$ cat src/rtl/elastic_delay_pipe.sv
// elastic_delay_pipe: a DEPTH-stage elastic delay line with per-stage valid
// bits. It has a valid/ready handshake on both sides. Empty stages always
// accept, so bubbles collapse and the pipe holds up to DEPTH items under
// backpressure. While the consumer keeps out_ready high, latency is fixed
// at DEPTH cycles.
module elastic_delay_pipe #(
  parameter int               WIDTH      = 8,
  parameter int               DEPTH      = 4,
  parameter logic [WIDTH-1:0] RESET_DATA = '0,
  localparam int              CNT_W      = $clog2(DEPTH + 1)
) (
  input  logic             clk,
  input  logic             reset,
  input  logic             flush,
  input  logic             in_valid,
  output logic             in_ready,
  input  logic [WIDTH-1:0] in_data,
  output logic             out_valid,
  input  logic             out_ready,
  output logic [WIDTH-1:0] out_data,
  output logic [CNT_W-1:0] count
);

  logic [DEPTH-1:0] v;
  logic [WIDTH-1:0] d [DEPTH];
  logic [DEPTH-1:0] mv;
  logic [DEPTH-1:0] src_v;
  logic [WIDTH-1:0] src_d [DEPTH];
  logic             in_xfer;
  logic             out_xfer;

  // Ready chain built from the output backwards: a stage may load if it is
  // empty or if the stage after it is moving this cycle.
  always_comb begin
    logic chain;
    mv    = '0;
    chain = out_ready;
    for (int i = DEPTH - 1; i >= 0; i--) begin
      chain = !v[i] | chain;
      mv[i] = chain;
    end
  end

  // Source of each stage: stage 0 is fed by the producer, and every other
  // stage is fed by its upstream neighbour.
  always_comb begin
    src_v    = '0;
    src_v[0] = in_valid;
    src_d[0] = in_data;
    for (int i = 1; i < DEPTH; i++) begin
      src_v[i] = v[i-1];
      src_d[i] = d[i-1];
    end
  end

  assign in_ready  = mv[0];
  assign out_valid = v[DEPTH-1];
  assign out_data  = d[DEPTH-1];
  assign in_xfer   = in_valid & in_ready;
  assign out_xfer  = out_valid & out_ready;

  // Valid bits: cleared by reset or flush, otherwise advanced wherever the
  // stage is allowed to move.
  always_ff @(posedge clk or posedge reset) begin
    if (reset) begin
      v <= '0;
    end else if (flush) begin
      v <= '0;
    end else begin
      for (int i = 0; i < DEPTH; i++) begin
        if (mv[i]) begin
          v[i] <= src_v[i];
        end
      end
    end
  end

  // Data stages: only real items are copied, so a bubble passing through
  // leaves the old data in place and avoids needless toggling.
  always_ff @(posedge clk or posedge reset) begin
    if (reset) begin
      for (int i = 0; i < DEPTH; i++) begin
        d[i] <= RESET_DATA;
      end
    end else if (flush) begin
      for (int i = 0; i < DEPTH; i++) begin
        d[i] <= RESET_DATA;
      end
    end else begin
      for (int i = 0; i < DEPTH; i++) begin
        if (mv[i] && src_v[i]) begin
          d[i] <= src_d[i];
        end
      end
    end
  end

  // Occupancy counter: tracks the transfers at each end so that it always
  // equals the number of set valid bits.
  always_ff @(posedge clk or posedge reset) begin
    if (reset) begin
      count <= '0;
    end else if (flush) begin
      count <= '0;
    end else if (in_xfer && !out_xfer) begin
      count <= count + CNT_W'(1);
    end else if (out_xfer && !in_xfer) begin
      count <= count - CNT_W'(1);
    end
  end

endmodule

$ cat config.mk
export PLATFORM = asap7
export DESIGN_NAME = elastic_delay_pipe
export DESIGN_NICKNAME = d
export VERILOG_FILES = /design/src/rtl/elastic_delay_pipe.sv
export SDC_FILE = /design/constraint.sdc
export NUM_CORES = 1
export LEC_CHECK = 0
export BUFFER_PORTS_ARGS = -buffer_cell BUFx2_ASAP7_75t_R
export CAP_MARGIN = 30
export CORE_AREA = 1 1 10.8 11
export CORNER = WC
export CTS_CLUSTER_SIZE = 24
export DETAILED_ROUTE_END_ITERATION = 16
export DIE_AREA = 0 0 11.8 12
export GPL_TIMING_DRIVEN = 0
export PLACE_DENSITY = 0.52
export SLEW_MARGIN = 20
export SYNTH_ARGS = -nofsm -noshare
export SYNTH_HDL_FRONTEND = slang
export SYNTH_SLANG_ARGS = --single-unit
$ cat constraint.sdc
# times in ps, capacitances in fF
create_clock -name clk -period 1020 [get_ports clk]
set_clock_uncertainty 10 [all_clocks]
set_input_delay 204 -clock clk [delete_from_list [all_inputs] [get_ports clk]]
set_output_delay 204 -clock clk [all_outputs]
set_load 0.5 [all_outputs]
After elaboration in Yosys (flattened, before gate mapping)
Index checks and enable logic that the tools add are counted.
W data, S select, Z words.
{"block": "word_totals", "register_bits": 39, "in_bits": 13, "output_inout_bits": 13, "elab_cells": 51}
{"block": "classes", "n_addsub": 2, "muxes": 13, "bitwise_logic": 6, "reduce_logical": 21}
{"cell": "$mux W32", "n": 1}
{"cell": "$mux W8", "n": 4}
{"cell": "$reduce_bool A2 Y1", "n": 8}
{"cell": "$mux W3", "n": 3}
{"cell": "$logic_and A1 B1 Y1", "n": 6}
{"cell": "$logic_not A1 Y1", "n": 6}
{"cell": "$mux W1", "n": 4}
{"cell": "$mux W4", "n": 1}
{"cell": "$or A1 B1 Y1", "n": 4}
{"cell": "$add A3 B1 Y3 const B", "n": 1}
{"cell": "$reduce_bool A3 Y1", "n": 1}
{"cell": "$sub A3 B1 Y3 const B", "n": 1}
{"cell": "$and A1 B1 Y1", "n": 2}

Longest topological paths before layout
Gate-level depths: netlist (run 1).
{"block": "depth", "ltp_word": 11, "depth_mapped": 8, "depth_no_buf": 4}

Least setup slack after synthesis (run 1)
OpenSTA, ideal clock, no wires.
{"block": "synth_timing", "path_kind": "input port to output port", "from": "input out_ready", "to": "output in_ready", "arrival_time_ps": 338.3, "path_slack_ps": 467.7, "stages": 3, "path_cell_list": "BUFx6f OR5x1 BUFx6f"}
{"block": "synth_via", "elab_chain_cells": 4}
{"element": "from (decl)", "line": "19", "source": "input logic out_ready,"}
{"element": "$or A1 B1 Y1 (4 in a row)", "line": "39", "source": "chain = !v[i] | chain;"}
{"element": "to (decl)", "line": "16", "source": "output logic in_ready,"}
Every way passes these cells.

Worst setup path after layout (run 1)
Ends and elaborated chain as after synthesis.

==> flow_summary.toml, run 1 <==
[status]
status = "finished clean"

[pwr]
p_seq_share_pct = 44.7
p_leak_nw = 332.0
p_int_mw = 0.03395
pwr-share-clk_pct = 37.4
swShare_pct = 35.00
ir_drop_v = 0.0005935
p_per_area_nw_per_um2 = 1516
comb_power_share_pct = 17.9
p_sw_mw = 0.01845

[cells_and_area]
layout-drive-gt1-share_pct = 34.98
fillers = 491
layout.nets = 255
finish.instance_area_um2 = 34.79
diodes = 0
final_util_pct = 36.62
area_growth_pct = 23.50

[clocking]
cts.repair.resized = 0
clk_latency_ps = 82
postCtsSetupBuffers = 0
cts_tree = "built"
numCtsBuffers = 5
cts_hold_buf = 0
root_buffer = "BUFx2"
cts.clk_slew.worst_paths_ps = 57
cts_max_level = 2
cts.sink_count = 39
clk_path_buf_depth = 2

[setup_path]
cp.required_ps = 806
crit_fanout = 9
cpMostUsedCell = "BUFx6f"
path_cells = "BUFx6f > OR5x1 > BUFx6f > BUFx2"
cp-end-kind = "primary output"
critPathLaunchType = "input pin"
critPathBufInv = 3
max_stage_delay_ps = 77
critPathTopFamily = "buffers and inverters"
slowest_stage = "OR5x1"
worst-setup-path-type = "input pin to primary output"
cp.arrival_ps = 370

[place]
dp_hpwl_um = 346.4
numPortBuffers = 23
place_congestion = 0.4956
post_dp_cell_area_um2 = 34.06

[grt]
grtUsagem3_pct = 7.811
busiest_layer = "M2"
use_m4_pct = 1.688
grt_max_degree = 14
m2_usage_pct = 9.043
grt_overflow = 0
first_global_vias = 1609
grt_use_total_pct = 4.106
grt_pass1_wl_um = 748

[drt]
ant_nets = 0
wirelength_um = 441
drt-vias-per-instance = 5.556
wire_per_inst_um = 1.400
drt_iter0_markers = 34
vias = 1750
drc = 0
first_pass_iters = 3

[sta]
slew_viol_final = 0
final_hold_viol_count = 0
relSlewSlack_pct = 50.75
max_clock_freq_mhz = 1713
rsz0062_at_grt = "false"
fin_crit_sh_pct = 57.24
finalSetupTns_ps = 0
setup_violations = 0
worst_pin_slew_ps = 157.6
period_minus_slack_ps = 583.9

[die]
io_pins = 26
initial_utilization_pct = 29.65
dieArea_um2 = 141.6
die_w_um = 11.80
core_um2 = 95.00
rows = 36
die_y_um = 12

[synthesis]
syn-cell-area_um2 = 28.17
ys_warn_count = 1
syn_area_per_cell_um2 = 0.1647
ys.flop_type = "DFFASRHQNx1"
synthTopCellsByArea = "DFFASRHQNx1 (52%), OAI22x1 (12%), BUFx2 (5.2%)"
netlist_instances = 171
synth_seq_area_share_pct = 52.48
yosysUniqueCellTypes = 31
netlist_top_cells_count = "DFFASRHQNx1 (39), OAI22x1 (24), BUFx2 (20), INVx1 (20)"
async_reset_ff_share_pct = 100.0
yosysMostFrequentCell = "DFFASRHQNx1"
synth_seq_cells = 39
synth_area_leader_cell = "DFFASRHQNx1"
synth_top_area_share_pct = 52.48

[flow_run]
cap_violations = 0

[hold_path]
hp-class = "register to register"
==> state kept, by name, indices dropped and copies added, names as in the netlist <==
name      cells
d            24
count         3
v             4
out_data      8
==> worst paths after layout <==
path	start	end	slack, ps	depth (start not counted)
worst max register to register	v[1]$_DFFE_PP0P_	d[24]$_DFFE_PP0P_	589	7
max in group asynchronous	reset	count[2]$_DFFE_PP0P_	729	5
min in group asynchronous	reset	out_data[7]$_DFFE_PP0P_	113	2
worst min-delay path	d[20]$_DFFE_PP0P_	d[12]$_DFFE_PP0P_	69	1
worst min register to register	d[20]$_DFFE_PP0P_	d[12]$_DFFE_PP0P_	69	1
worst max-delay path	out_ready	in_ready	436	4
==> area by class of cell <==
class	count	area [um2]	area share [%]
plain buffers	28	2.712	7.795
clock buffers	6	0.5395	1.551
tie cells	39	1.706	4.904
flip-flops and latches	39	14.78	42.50
clock inverters	2	0.1895	0.5448
well taps	72	2.100	6.035
repair buffers	26	2.114	6.077
multi-input cells	82	9.696	27.87
inverters	21	0.9477	2.724
==> layout by cell type, fill, tap and decap left out, drive strengths merged <==
master / n
OA21: 6
AND2: 2
AOI221: 1
OR5: 2
OAI22: 24
AO21: 2
DFFASRHQN: 39
AND4: 6
AND3: 4
AOI21: 1
OR3: 6
OAI21: 1
BUF: 60
OR4: 1
INV: 23
AO221: 2
OA211: 8
NAND2: 9
AND5: 1
TIEHI: 39
OA31: 1
NOR2: 4
AOI211: 1
==> cell families (layout without fill, tap and decap cells) <==
family,after synthesis,count (layout),synth area share (%)
other,1,39,0.1553
flip-flops,39,39,52.48
AND/OR/NAND/NOR,35,35,11.85
buffers and inverters,49,83,12.94
AO/OA/AOI/OAI,47,47,22.57
==> per-stage QoR <==
stage               total power [mW]  cells  worst slack, ps  hold WS [ps]
finish                       0.05273    315            436.1         68.77
global route                 0.05517    315            432.9         74.61
CTS                          0.05328    315            435.9         70.41
detailed placement           0.03382    307            436.1         74.91
global placement             0.03339    304            435.0         74.35
floorplan                    0.03170    209            467.7         70.89
==> power by group through the flow <==
stage	Sequential [mW]	Clock (mW)	Combinational [mW]
after global placement	0.0243	0	0.00907
after detailed placement	0.0243	0	0.00951
final	0.0236	0.0197	0.00944
after global routing	0.0237	0.0213	0.0101
after floorplan	0.0242	0	0.00754
after CTS	0.0236	0.0201	0.00954
==> worst reg2reg max path, stage by stage, from the launching register on <==
cell and delay [ps]:
DFFASRHQNx1 130, OR5x1 84, BUFx6f 34, NAND2x2 39, BUFx12f 44, NAND2x1 12
OA211x2 55, BUFx6f 27
==> layer usage <==
metal  wire [um]  vias up
M1             -      685
M2           184      989
M3           212       60
M4            27       16
M5            16        0
M6             0        0
M7             0        -
No activity file was read; power rests on OpenSTA's default activity.
==> inputs of run 2 (changes only) <==
PLACE_DENSITY = 0.54   (was 0.52)
clock period = 490 ps   (was 1020 ps; I/O delays follow)
==> run 2 against run 1 <==
Die area is the same. Count of clock-buffer cells in the layout unchanged. Global-route usage about the same. Cell area about the same. Hold slack got worse by 56 ps. Sequential cell count is the same. Via count is 1.3% lower. First-iteration DRC count fell by 5.9%. Sequential share of layout area is essentially flat. Utilization barely moved. Critical path depth fell by 1. Critical path type is now register to primary output. Critical endpoint unchanged. Largest cell class unchanged.
==> flow_summary.toml, run 2 (synthesis gave the netlist of run 1 again) <==
[setup_path]
critPathLaunchType = "register"
cp.arrival_ps = 358
slowest_stage = "DFFASRHQNx1"
worst-setup-path-type = "register to primary output"
r2r_slack_ps = 56
cp-end-kind = "primary output"
critPathTopFamily = "flip-flops"
startpoint = "v[1]$_DFFE_PP0P_"
max_stage_delay_ps = 131
critPathBufInv = 2
cp.required_ps = 382
r2r_start = "v[1]$_DFFE_PP0P_"
rr_worst_depth = 7
path_cells = "OR5x1 > BUFx6f > BUFx2"
crit_fanout = 6
regToRegEndpoint = "d[25]$_DFFE_PP0P_"
path_depth = 3
crit_path_end = "in_ready"

[cells_and_area]
final_common_cell = "BUFx2"
final_cell_mix = "BUFx2 (48), DFFASRHQNx1 (39), TIEHIx1 (39)"
register_area_um2 = 14.78
layout.nets = 254
multi_input_area_um2 = 9.696
largest_register_ffs = 24
fillers = 494
area_growth_pct = 23.39
top_register = "d"
layout-drive-gt1-share_pct = 34.71
finish.instance_area_um2 = 34.76
diodes = 0

[sta]
worst_pin_slew_ps = 159.3
final_hold_viol_count = 0
setup_violations = 0
fin_crit_sh_pct = 95.18
period_minus_slack_ps = 466.4
finalSetupTns_ps = 0
slew_viol_final = 0
timing.hold.ws_ps = 12.80
rsz0062_at_grt = "false"
relSlewSlack_pct = 50.21
max_clock_freq_mhz = 2144
setup_ws_ps = 23.61

[place]
pre_cts_ws_ps = 57.73
numPortBuffers = 23
dp_hpwl_um = 343.9
place_congestion = 0.4889
post_dp_cell_area_um2 = 34.03

[drt]
drt-m2-wl_um = 193
routed-wl-m3_um = 205
drt-vias-per-instance = 5.500
ant_nets = 0
vias = 1727
drc = 0
drt_iter0_markers = 32
wire_per_inst_um = 1.420
first_pass_iters = 3
wirelength_um = 446
m4_length_um = 36

[die]
io_pins = 26
die_w_um = 11.80
core_um2 = 95.00
dieArea_um2 = 141.6
rows = 36
initial_utilization_pct = 29.65
die_y_um = 12

[grt]
grt_use_total_pct = 4.065
grt_overflow = 0
grt_max_degree = 16
grt_pass1_wl_um = 750
first_global_vias = 1582

[pwr]
total_power_mw = 0.1094
p_per_area_nw_per_um2 = 3147
ir_drop_v = 0.0009896
p_leak_nw = 332.0

[clocking]
root_buffer = "BUFx2"
cts_tree = "built"
clk_latency_ps = 80
numCtsBuffers = 5
cts.repair.resized = 0
cts.clk_slew.worst_paths_ps = 60
postCtsSetupBuffers = 0
cts_hold_buf = 0
clk_path_buf_depth = 2
cts.sink_count = 39
cts_max_level = 2

[hold_path]
hp-class = "input pin to async pin"

[status]
status = "finished clean"

[flow_run]
cap_violations = 0
==> run 2: cell count changes in the layout (fill, tap and decap cells not counted), sizes merged <==
cell	change
BUF	-1
==> run 2: where the power goes <==
part           switching [mW]  internal, mW  total [mW]
logic                  0.0106       0.00862      0.0194
registers             0.00241        0.0465      0.0490
clock network          0.0253        0.0156      0.0409
==> run 2: layout make-up <==
cell class / instances / area share [%]
plain buffers: 28 / 7.802
tie cells: 39 / 4.908
clock buffers: 6 / 1.552
clock inverters: 2 / 0.5453
repair buffers: 25 / 5.998
well taps: 72 / 6.040
inverters: 21 / 2.727
flip-flops and latches: 39 / 42.53
multi-input cells: 82 / 27.89
==> run 2: worst reg2reg max path, stage by stage (launching register included) <==
cell and delay (ps):
DFFASRHQNx1 131, OR5x1 85, BUFx6f 34, NAND2x2 38
BUFx12f 42, NAND2x1 12, OA211x2 55, BUFx6f 27
==> run 2: worst min path at each step <==
stage	endpoint	start	slack, ps
after global placement	out_data[5]$_DFFE_PP0P_	out_data[5]$_DFFE_PP0P_	75
final	out_data[1]$_DFFE_PP0P_	reset	13
after detailed placement	out_data[3]$_DFFE_PP0P_	out_data[3]$_DFFE_PP0P_	75
after global routing	out_data[4]$_DFFE_PP0P_	reset	8
after floorplan	out_data[0]$_DFFE_PP0P_	out_data[0]$_DFFE_PP0P_	71
after CTS	out_data[4]$_DFFE_PP0P_	reset	12
==> run 2: metrics by stage <==
step                cells  utilization, %
finish                314           36.59
global route          314           36.59
CTS                   314           36.59
detailed placement    306           35.82
global placement      304           35.37
floorplan             209               -
==> run 2: metal layers <==
metal / GRT usage (%) / vias to the layer above / part of all wire [%]
M3: 7.642 / 75 / 46
M6: 0 / 0 / 0
M5: 1.370 / 0 / 2.7
M1: - / 683 / -
M7: 0 / - / 0
M4: 1.716 / 15 / 8.1
M2: 9.314 / 954 / 43
